File: src/rtl/pic_pkg.sv
// Shared types and helpers for the 8259-style interrupt sequencer.
package pic_pkg;

  typedef enum logic [1:0] {
    IDLE      = 2'd0,
    WAIT_ACK1 = 2'd1,
    WAIT_ACK2 = 2'd2
  } state_t;

  localparam int unsigned IRQ_W        = 8;
  localparam int unsigned IDX_W        = 3;
  localparam logic [2:0]  SPURIOUS_IDX = 3'd7;

  // Rank 0 is the highest priority; the line just after lowest_pri ranks first.
  function automatic logic [2:0] rank(input logic [2:0] idx, input logic [2:0] lowest_pri);
    return idx - lowest_pri - 3'd1;
  endfunction

endpackage

File: src/rtl/interrupt_sequencer_picker.sv
// Combinational rotating-priority picker: returns the best-ranked set request bit.
module rotating_priority_picker
  import pic_pkg::*;
(
  input  logic [IRQ_W-1:0] req,
  input  logic [IDX_W-1:0] lowest_pri,
  output logic             valid,
  output logic [IDX_W-1:0] idx
);

  logic [IDX_W-1:0] cand;

  always_comb begin
    valid = 1'b0;
    idx   = '0;
    cand  = '0;
    for (int unsigned r = 0; r < IRQ_W; r++) begin
      cand = lowest_pri + 3'd1 + r[IDX_W-1:0];
      if (!valid && req[cand]) begin
        valid = 1'b1;
        idx   = cand;
      end
    end
  end

endmodule

File: src/rtl/interrupt_sequencer.sv
// Interrupt scheduler: IRR latching, masked fully-nested rotating arbitration,
// INT / two-pulse INTA handshake, vector generation and EOI retirement.
module interrupt_sequencer
  import pic_pkg::*;
#(
  parameter int unsigned NUM_IRQ = 8,
  parameter int unsigned BASE_W  = 5
) (
  input  logic                      clk,
  input  logic                      reset,
  input  logic [NUM_IRQ-1:0]        irq_in,
  input  logic                      level_mode,
  input  logic [NUM_IRQ-1:0]        imr,
  input  logic [BASE_W-1:0]         vec_base,
  input  logic                      auto_eoi,
  input  logic                      init_done,
  input  logic                      inta_pulse,
  input  logic                      eoi_req,
  input  logic                      eoi_specific,
  input  logic [IDX_W-1:0]          eoi_level,
  input  logic                      rotate_on_eoi,
  output logic                      int_out,
  output logic [BASE_W+IDX_W-1:0]   vector_out,
  output logic                      vector_valid,
  output logic [NUM_IRQ-1:0]        irr,
  output logic [NUM_IRQ-1:0]        isr
);

  state_t                    state_q, state_d;
  logic [IRQ_W-1:0]          irr_q, irr_d, isr_q, isr_d, isr_e, irq_prev_q, qual;
  logic [IDX_W-1:0]          lp_q, lp_d, lp_e, sel_q, sel_d;
  logic                      int_q, int_d, spur_q, spur_d;
  logic [BASE_W+IDX_W-1:0]   vec_q, vec_d;
  logic                      isr_best_valid, cand_valid;
  logic [IDX_W-1:0]          isr_best_idx, cand_idx;
  logic [3:0]                min_rank;

  rotating_priority_picker u_isr_pick (
    .req        (isr_q),
    .lowest_pri (lp_q),
    .valid      (isr_best_valid),
    .idx        (isr_best_idx)
  );

  rotating_priority_picker u_irr_pick (
    .req        (qual),
    .lowest_pri (lp_e),
    .valid      (cand_valid),
    .idx        (cand_idx)
  );

  // EOI is resolved first so that a same-cycle acknowledge sees the retired isr/priority.
  always_comb begin
    isr_e = isr_q;
    lp_e  = lp_q;
    if (eoi_req) begin
      if (eoi_specific) begin
        if (isr_q[eoi_level]) begin
          isr_e[eoi_level] = 1'b0;
          if (rotate_on_eoi) lp_e = eoi_level;
        end
      end else if (isr_best_valid) begin
        isr_e[isr_best_idx] = 1'b0;
        if (rotate_on_eoi) lp_e = isr_best_idx;
      end
    end
  end

  always_comb begin
    min_rank = 4'd8;
    qual     = '0;
    for (int unsigned i = 0; i < IRQ_W; i++) begin
      if (isr_e[i] && ({1'b0, rank(i[IDX_W-1:0], lp_e)} < min_rank))
        min_rank = {1'b0, rank(i[IDX_W-1:0], lp_e)};
    end
    for (int unsigned i = 0; i < IRQ_W; i++) begin
      qual[i] = irr_q[i] & ~imr[i] & ({1'b0, rank(i[IDX_W-1:0], lp_e)} < min_rank);
    end
  end

  always_comb begin
    state_d      = state_q;
    int_d        = int_q;
    sel_d        = sel_q;
    spur_d       = spur_q;
    vec_d        = vec_q;
    vector_valid = 1'b0;
    isr_d        = isr_e;
    lp_d         = lp_e;
    if (level_mode) irr_d = irq_in & (~isr_q | irr_q);
    else            irr_d = irr_q | (irq_in & ~irq_prev_q);

    if (!init_done) begin
      state_d = IDLE;
      int_d   = 1'b0;
    end else begin
      case (state_q)
        IDLE: begin
          if (cand_valid) begin
            int_d   = 1'b1;
            state_d = WAIT_ACK1;
          end
        end
        WAIT_ACK1: begin
          if (inta_pulse) begin
            int_d   = 1'b0;
            state_d = WAIT_ACK2;
            if (cand_valid) begin
              sel_d           = cand_idx;
              spur_d          = 1'b0;
              isr_d[cand_idx] = 1'b1;
              irr_d[cand_idx] = 1'b0;
            end else begin
              sel_d  = SPURIOUS_IDX;
              spur_d = 1'b1;
            end
          end
        end
        WAIT_ACK2: begin
          if (inta_pulse) begin
            vector_valid = 1'b1;
            vec_d        = {vec_base, sel_q};
            state_d      = IDLE;
            if (auto_eoi && !spur_q) begin
              isr_d[sel_q] = 1'b0;
              if (rotate_on_eoi) lp_d = sel_q;
            end
          end
        end
        default: state_d = IDLE;
      endcase
    end
  end

  always_ff @(posedge clk or posedge reset) begin
    if (reset) begin
      state_q    <= IDLE;
      irr_q      <= '0;
      isr_q      <= '0;
      irq_prev_q <= '0;
      lp_q       <= 3'd7;
      sel_q      <= '0;
      spur_q     <= 1'b0;
      int_q      <= 1'b0;
      vec_q      <= '0;
    end else begin
      state_q    <= state_d;
      irr_q      <= irr_d;
      isr_q      <= isr_d;
      irq_prev_q <= irq_in;
      lp_q       <= lp_d;
      sel_q      <= sel_d;
      spur_q     <= spur_d;
      int_q      <= int_d;
      vec_q      <= vec_d;
    end
  end

  assign int_out    = int_q;
  assign vector_out = vector_valid ? {vec_base, sel_q} : vec_q;
  assign irr        = irr_q;
  assign isr        = isr_q;

endmodule

File: config.mk
export PLATFORM = ihp-sg13g2
export DESIGN_NAME = interrupt_sequencer
export DESIGN_NICKNAME = d
export VERILOG_FILES = /design/src/rtl/pic_pkg.sv /design/src/rtl/interrupt_sequencer_picker.sv /design/src/rtl/interrupt_sequencer.sv
export SDC_FILE = /design/constraint.sdc
export NUM_CORES = 1
export LEC_CHECK = 0
export BUFFER_PORTS_ARGS = -buffer_cell sg13g2_buf_4
export CORE_MARGIN = 20
export CORE_UTILIZATION = 37
export CTS_CLUSTER_SIZE = 4
export DETAILED_ROUTE_END_ITERATION = 16
export GPL_ROUTABILITY_DRIVEN = 1
export SLEW_MARGIN = 20
export SYNTH_ARGS = -nofsm -noshare
export SYNTH_HDL_FRONTEND = slang
export SYNTH_SLANG_ARGS = --single-unit
export TNS_END_PERCENT = 100
File: constraint.sdc
create_clock -name clk -period 6.2 [get_ports clk]
set_input_delay 1.24 -clock clk [delete_from_list [all_inputs] [get_ports clk]]
set_output_delay 1.24 -clock clk [all_outputs]
set_load 0.02 [all_outputs]
==> results of run 1 <==
-- layout by cell type (no fill, tap or decap), types with 3 or more instances in the layout --
cell type / n
buf_1: 102
a21oi_2: 10
or4_1: 7
dfrbpq_1: 42
buf_8: 9
and4_1: 11
and3_1: 13
nor2b_1: 23
mux2_1: 24
a21o_1: 33
a22oi_1: 28
nand3_1: 32
and2_1: 31
nor4_2: 7
a221oi_1: 50
nand3b_1: 9
nand2b_1: 26
or2_1: 19
nor3_1: 27
o21ai_1: 85
nor4_1: 15
buf_4: 58
buf_2: 5
mux4_1: 13
nand2_2: 4
or3_1: 17
nor2_1: 78
xnor2_1: 4
nand4_1: 22
nor3_2: 3
inv_1: 41
a21oi_1: 66
nand2_1: 85
-- final cells by class --
type                    count  area share, %
flip-flops and latches     42           17.0
clock buffers               9           1.75
inverters                  36           1.63
multi-input cells         744           66.0
clock inverters             6          0.269
repair buffers            165           13.4
-- cell families after synthesis --
kind of cell | Yosys count | synth area share [%]
AO/OA/AOI/OAI | 272 | 26.3
XOR/XNOR | 4 | 0.517
buffers and inverters | 131 | 10.6
flip-flops | 42 | 18.3
multiplexers | 38 | 8.47
AND/OR/NAND/NOR | 430 | 35.8
-- flip-flops by register name (all words and copies together) (netlist names) --
name	cells
sel_q	3
lp_q	3
state_q	2
int_out	1
isr	8
vec_q	8
spur_q	1
irr	8
irq_prev_q	8
-- routing by layer --
| metal | track usage [%] | up-vias | routed length, um |
|---|---|---|---|
| Metal1 | - | 3564 | - |
| Metal2 | 20.1 | 3460 | 13700 |
| Metal3 | 13.8 | 292 | 13700 |
| Metal4 | 0.0486 | 4 | 1440 |
| Metal5 | 0 | - | 5 |
-- worst max-delay path: cells and delay by family --
family	cells	cell delay, ns
simple gates	11	1.61
compound gates	11	1.89
buf+inv	4	0.62
mux	3	0.51
-- stage by stage --
| stage | util, % | instance area [sq um] | setup slack, ns | std cells | hold WS [ns] |
|---|---|---|---|---|---|
| finish | 41.0 | 12100 | 0.360 | 1002 | 0.301 |
| global route | 41.0 | 12100 | 0.000908 | 1002 | 0.327 |
| CTS | 40.6 | 12000 | 0.319 | 987 | 0.302 |
| detailed placement | 39.8 | 11800 | 0.136 | 972 | 0.295 |
| global placement | 39.8 | 11800 | 0.230 | 972 | 0.290 |
| floorplan | - | 11200 | 0.938 | 917 | 0.277 |
-- what timing repair did --
| action | in CTS | in global routing |
|---|---|---|
| setup buffers | 0 | 15 |
| setup endpoints to repair | 0 | 17 |
| resized for setup | 0 | 3 |
-- path summary, 6_finish.rpt --
path	start	endpoint	slack, ns	depth (start not counted)
max	eoi_level[1]	isr[4]	0.36	29
min reg2reg	state_q[1]	state_q[0]	0.30	1
max reg2reg	lp_q[1]	isr[4]	0.42	30
min in group asynchronous	reset	state_q[0]	1.36	2
max in group asynchronous	reset	isr[1]	4.09	5
min	state_q[1]	state_q[0]	0.30	1
==> results.sh, run 1 <==
export IMPL_rows=45
export IMPL_synth_top_area_cell="dfrbpq_1"
export IMPL_cts_sinks=42
export IMPL_synth_avg_cell_area_sq_um=12.2
export IMPL_multi_input_area_sq_um=8010
export IMPL_cp_required_ns=6.26
export IMPL_grt_overflow=0
export IMPL_gp_congestion=0.533
export IMPL_die_x_um=214
export IMPL_drc=0
export IMPL_cts_hold_fix_buffers=0
export IMPL_hold_viol_final=0
export IMPL_synth_most_common_cell="nand2_1"
export IMPL_end_kind="register"
export IMPL_finalWirelength_mm=28.9
export IMPL_startpoint_type="input port"
export IMPL_regArea_sq_um=2060
export IMPL_clock_path_buffers=2
export IMPL_yosysUniqueCellTypes=36
export IMPL_worst_path_max_fanout=8
export IMPL_finalNetCount=1031
export IMPL_taps=0
export IMPL_start_util_pct=38.0
export IMPL_ioPinCount=59
export IMPL_syn_nets=950
export IMPL_vias=7320
export IMPL_max_stage_delay_ns=0.35
export IMPL_critical_path_slowest_cell="a221oi_1"
export IMPL_min_period_over_period_pct=94.2
export IMPL_antenna_cells=0
export IMPL_hold_path_class="reg2reg"
export IMPL_area_growth_pct=8.05
export IMPL_status="completed"
export IMPL_antenna_left=0
export IMPL_finClkSkew_ns=0.00196
export IMPL_path_class="in2reg"
export IMPL_clk_root_buffer_cell="buf_8"
export IMPL_cts_tree="built"
export IMPL_drive_gt1_share_pct=9.88
export IMPL_cap_violations=0
export IMPL_ys_ff_latch=42
export IMPL_grt_pass1_wl_mm=45.6
export IMPL_max_freq_mhz=171
export IMPL_drt_iter0_drc=637
export IMPL_die_h_um=214
export IMPL_netlist_area_sq_um=11200
export IMPL_drv_fanout=0
export IMPL_htree_num_levels=3
export IMPL_clkTransAtPathRegs_ns=0.03
export IMPL_grt_pass1_vias=7133
export IMPL_insertion_delay_ns=0.17
export IMPL_arrival_ns=5.90
export IMPL_fillers=1955
export IMPL_ys_flop_type="dfrbpq_1"
export IMPL_maxSlewHeadroom_pct=76.5
export IMPL_setup_viol=0
export IMPL_min_period_ns=5.84
export IMPL_numCtsBuffers=9
export IMPL_grt_max_degree=9
export IMPL_synth_top_area_share_pct=18.3
export IMPL_yosys_warnings=1
export IMPL_vias_per_cell=7.31
export IMPL_synth_area_top_cells="dfrbpq_1 18%, o21ai_1 6.9%, a221oi_1 6.5%"
export IMPL_drv_slew=0
export IMPL_rsz0062_at_grt="false"
export IMPL_dr_pass1_iters=5
export IMPL_post_dp_hpwl_mm=23.7
export IMPL_final_setup_tns_ns=0
export IMPL_design_core_area_sq_um=29600
export IMPL_drt_wirelength_per_cell_um=28.8
export IMPL_portBuffers=58
export IMPL_die_area_sq_um=45900
export IMPL_syn_instance_count=917
export IMPL_yosys_top_cells_count="86 x nand2_1, 85 x o21ai_1, 78 x nor2_1"
export IMPL_yosysSeqAreaShare_pct=18.3
export IMPL_grt_antenna_before_repair=0
export IMPL_grt_usage_pct=8.34
export IMPL_tightest_slew_ns=0.589
Power of run 1 is not shown: default switching activity piles up to over one toggle a cycle in this logic, so the estimate is an artifact.
==> run 2, diff against run 1 <==
==> constraint.sdc (replaced) <==
create_clock -name clk -period 5.1 [get_ports clk]
set_input_delay 1.02 -clock clk [delete_from_list [all_inputs] [get_ports clk]]
set_output_delay 1.02 -clock clk [all_outputs]
set_load 0.02 [all_outputs]
==> run 2 against run 1 <==
Net effect:
- the flow now finishes with violations (setup timing)
- die area unchanged
- hold slack got worse by 0.0056 ns
- setup slack got worse by 0.41 ns
- sequential cell count did not move
- cell area rose by 19%
==> results.sh, run 2 (synthesis results as in run 1) <==
export IMPL_status="complete, but fails checks"
export IMPL_violations="setup timing"
export IMPL_area_growth_pct=28.9
export IMPL_worst_path_max_fanout=5
export IMPL_design_core_area_sq_um=29600
export IMPL_finalNetCount=1281
export IMPL_clock_path_buffers=2
export IMPL_arrival_ns=5.19
export IMPL_finClkSkew_ns=0.00269
export IMPL_drv_slew=0
export IMPL_crit_top_cell="a221oi_1"
export IMPL_grt_pass1_vias=7817
export IMPL_cap_violations=0
export IMPL_start_util_pct=38.0
export IMPL_cts_tree="built"
export IMPL_setup_worst_path_start="eoi_level[1]"
export IMPL_antenna_left=0
export IMPL_drt_wirelength_per_cell_um=25.5
export IMPL_clkTransAtPathRegs_ns=0.03
export IMPL_grt_antenna_before_repair=0
export IMPL_drc=0
export IMPL_tightest_slew_ns=0.555
export IMPL_reg2reg_depth=34
export IMPL_die_h_um=214
export IMPL_portBuffers=58
export IMPL_grt_overflow=0
export IMPL_post_dp_cell_area_sq_um=13400
export IMPL_die_area_sq_um=45900
export IMPL_maxSlewHeadroom_pct=77.9
export IMPL_r2r_start="lp_q[2]"
export IMPL_final_cell_mix="285 x buf_1, 85 x o21ai_1, 82 x nand2_1, 75 x nor2_1, 62 x buf_4"
export IMPL_regArea_sq_um=2070
export IMPL_max_freq_mhz=194
export IMPL_finalWirelength_mm=32.0
export IMPL_min_period_over_period_pct=101
export IMPL_rsz0062_at_grt="true"
export IMPL_fin_area_sq_um=14500
export IMPL_clk_root_buffer_cell="buf_8"
export IMPL_grt_usage_pct=8.92
export IMPL_ioPinCount=59
export IMPL_fin_util_pct=49.0
export IMPL_dr_pass1_iters=4
export IMPL_vias_per_cell=6.55
export IMPL_cp_depth=33
export IMPL_min_period_ns=5.15
export IMPL_rows=45
export IMPL_reg2reg_slack_ns=0.02
export IMPL_drt_iter0_drc=557
export IMPL_path_class="in2reg"
export IMPL_hold_path_class="reg2reg"
export IMPL_end_kind="register"
export IMPL_multi_input_area_sq_um=8180
export IMPL_cts_sinks=42
export IMPL_drive_gt1_share_pct=16.8
export IMPL_critPathBufInv=9
export IMPL_hold_viol_final=0
export IMPL_grt_pass1_wl_mm=48.9
export IMPL_cp_required_ns=5.13
export IMPL_startpoint_type="input port"
export IMPL_critPathTopFamily="compound AO/OA/AOI/OAI gates"
export IMPL_finalWorstSetupSlack_ns=-0.0534
export IMPL_post_dp_hpwl_mm=25.9
export IMPL_fillers=1839
export IMPL_setup_viol=6
export IMPL_antenna_cells=0
export IMPL_gp_congestion=0.539
export IMPL_final_common_cell="buf_1"
export IMPL_die_x_um=214
export IMPL_critical_path_slowest_cell="a221oi_1"
export IMPL_worstSetupEndpoint="isr[5]"
export IMPL_taps=0
export IMPL_vias=8196
export IMPL_numCtsBuffers=9
export IMPL_htree_num_levels=3
export IMPL_insertion_delay_ns=0.17
export IMPL_reg2reg_to="isr[5]"
export IMPL_max_stage_delay_ns=0.28
export IMPL_drv_fanout=0
export IMPL_grt_max_degree=9
run 2: worst min-delay path, stage by stage, from the launching register on:
cell	delay, ns
dfrbpq_1	0.17
nand2_1	0.03
o21ai_1	0.06
run 2: area by class of cell:
| type | count | area share (%) |
|---|---|---|
| multi-input combinational | 744 | 56.5 |
| inverter | 36 | 1.37 |
| sequential | 42 | 14.3 |
| clock buffer | 9 | 1.47 |
| timing repair buffer | 415 | 26.1 |
| clock inverter | 6 | 0.226 |
run 2: stage by stage:
stage	setup WS [ns]	cells	TNS [ns]	hold slack (ns)
after detailed placement	-0.261	1171	-3.83	0.287
after global routing	-0.265	1252	-3.77	0.328
after floorplan	0.0583	917	0	0.277
after global placement	-0.235	1171	-3.31	0.285
final	-0.0534	1252	-0.100	0.296
after CTS	0.00210	1197	0	0.296
run 2: what timing repair did:
action                                  in CTS  in global routing
cloned                                       0                  0
endpoints found under the setup margin      18                 22
resized for setup                            6                 73
pin swaps                                   13                 64
setup buffers                               11                 55
hold buffers                                 0                  0
run 2: per-layer routing:
layer / GRT usage, % / part of all wire (%) / wire, um / up-vias
Metal4: 0.155 / 6.0 / 1900 / 0
Metal2: 21.3 / 48 / 15400 / 3799
Metal3: 14.9 / 46 / 14700 / 337
Metal5: 0 / 0 / 0 / -
Metal1: - / - / - / 4060
run 2: how the worst min path moves through the flow:
stage                     startpoint          to  slack, ns  cells past startpoint
final                       vec_q[2]    vec_q[2]       0.30                      2
after global placement      vec_q[2]    vec_q[2]       0.29                      2
after detailed placement    vec_q[2]    vec_q[2]       0.29                      2
after CTS                   vec_q[2]    vec_q[2]       0.30                      2
after global routing        vec_q[2]    vec_q[2]       0.33                      2
after floorplan           state_q[1]  state_q[0]       0.28                      1
Power of run 2 is left out for the same reason.
==> run 3, diff against run 2 <==
--- a/config.mk
+++ b/config.mk
@@ -8,6 +8,7 @@
 export BUFFER_PORTS_ARGS = -buffer_cell sg13g2_buf_4
 export CORE_MARGIN = 20
 export CORE_UTILIZATION = 37
+export CTS_BUF_LIST = sg13g2_buf_4
 export CTS_CLUSTER_SIZE = 4
 export DETAILED_ROUTE_END_ITERATION = 16
 export GPL_ROUTABILITY_DRIVEN = 1
==> run 3 against run 2 <==
Net effect:
- the flow now finishes without violations
- non-clock buffer count grew 2
- cell count grew 0.16%
- hold slack gained 0.0047 ns
- die area is the same
- first-iteration DRC count grew 19%
- setup slack gained 0.073 ns
- sequential share of layout area is essentially flat
- clock-buffer cell count is the same
- routed wire length grew 0.92%
- global-route usage is essentially flat
- critical path type is now reg2reg
==> results.sh, run 3 (synthesis results as in run 1) <==
export IMPL_clk_root_buffer_cell="buf_4"
export IMPL_gp_congestion=0.539
export IMPL_tightest_slew_ns=0.522
export IMPL_die_area_sq_um=45900
export IMPL_drt_wirelength_per_cell_um=25.7
export IMPL_grt_overflow=0
export IMPL_cp_required_ns=5.20
export IMPL_start_util_pct=38.0
export IMPL_cap_violations=0
export IMPL_worst_path_max_fanout=8
export IMPL_drc=0
export IMPL_post_dp_hpwl_mm=25.9
export IMPL_grt_usage_pct=8.90
export IMPL_min_period_ns=5.08
export IMPL_taps=0
export IMPL_area_growth_pct=28.7
export IMPL_die_h_um=214
export IMPL_hold_path_class="reg2reg"
export IMPL_fin_hold_ws_ns=0.300
export IMPL_drive_gt1_share_pct=16.7
export IMPL_vias=8256
export IMPL_grt_antenna_before_repair=0
export IMPL_finalNetCount=1283
export IMPL_path_class="reg2reg"
export IMPL_grt_pass1_wl_mm=48.9
export IMPL_die_x_um=214
export IMPL_clock_path_buffers=2
export IMPL_status="completed"
export IMPL_drv_slew=0
export IMPL_cts_sinks=42
export IMPL_hold_viol_final=0
export IMPL_rows=45
export IMPL_dr_pass1_iters=5
export IMPL_reg2reg_slack_ns=0.02
export IMPL_design_core_area_sq_um=29600
export IMPL_grt_pass1_vias=7832
export IMPL_portBuffers=58
export IMPL_setup_viol=0
export IMPL_final_common_cell="buf_1"
export IMPL_grt_max_degree=9
export IMPL_insertion_delay_ns=0.23
export IMPL_arrival_ns=5.18
export IMPL_clkTransAtPathRegs_ns=0.04
export IMPL_drt_iter0_drc=662
export IMPL_finClkSkew_ns=0.00424
export IMPL_numCtsBuffers=9
export IMPL_max_freq_mhz=197
export IMPL_max_stage_delay_ns=0.26
export IMPL_antenna_cells=0
export IMPL_min_period_over_period_pct=99.6
export IMPL_startpoint_type="register"
export IMPL_ioPinCount=59
export IMPL_cts_hold_fix_buffers=0
export IMPL_htree_num_levels=3
export IMPL_crit_top_cell="a221oi_1"
export IMPL_critical_path_slowest_cell="dfrbpq_2"
export IMPL_vias_per_cell=6.58
export IMPL_antenna_left=0
export IMPL_finalWirelength_mm=32.3
export IMPL_maxSlewHeadroom_pct=79.2
export IMPL_cts_tree="built"
export IMPL_end_kind="register"
export IMPL_rsz0062_at_grt="true"
export IMPL_drv_fanout=0
export IMPL_final_cell_mix="289 x buf_1, 85 x o21ai_1, 81 x nand2_1, 74 x nor2_1, 71 x buf_4"
[run 3: changes by cell type in the layout (fill, tap and decap cells not counted), sizes merged]
cell,delta
buf,+2
[run 3: per-layer routing]
layer | part of all wire, % | vias to the layer above | wire length (um) | track usage (%)
Metal1 | - | 4061 | - | -
Metal2 | 49 | 3846 | 15700 | 21.1
Metal3 | 46 | 340 | 14800 | 15.0
Metal4 | 5.3 | 9 | 1700 | 0.155
Metal5 | 0.21 | - | 67 | 0
[run 3: repair_timing]
action,CTS,global route
endpoints found under the setup margin,18,22
endpoints found under the hold margin,0,0
pin swaps,10,93
setup buffers,12,59
gates resized for setup,6,74
[run 3: critical path: cells and delay by family (launching register included)]
kind | cells | cell delay, ns
AO/OA/AOI/OAI | 11 | 1.49
buffers and inverters | 11 | 1.15
flip-flops | 1 | 0.26
multiplexers | 1 | 0.24
AND/OR/NAND/NOR | 12 | 1.82
[run 3: stage by stage]
stage | instance area, sq um | setup WS (ns) | TNS (ns) | instances | util [%]
final | 14400 | 0.0201 | 0 | 1254 | 48.9
after global routing | 14400 | -0.252 | -4.19 | 1254 | 48.9
after CTS | 13700 | 0.0138 | 0 | 1198 | 46.3
after detailed placement | 13400 | -0.261 | -3.83 | 1171 | 45.4
after global placement | 13400 | -0.235 | -3.31 | 1171 | 45.4
after floorplan | 11200 | 0.0583 | 0 | 917 | -
[run 3: layout make-up]
cell class | count | area [sq um]
fill | 1854 | 15100
sequential | 42 | 2070
timing repair buffer | 417 | 3840
inverter | 36 | 198
multi-input combinational | 744 | 8190
clock inverter | 6 | 32.7
clock buffer | 9 | 131
[run 3: worst paths after layout]
check,start,to,cells after the start
max,lp_q[1],isr[2],35
min,vec_q[2],vec_q[2],2
max reg2reg,lp_q[1],isr[2],35
min reg2reg,vec_q[2],vec_q[2],2
max in group asynchronous,reset,isr[5],5
min in group asynchronous,reset,vec_q[5],2
Power of run 3 is left out for the same reason.
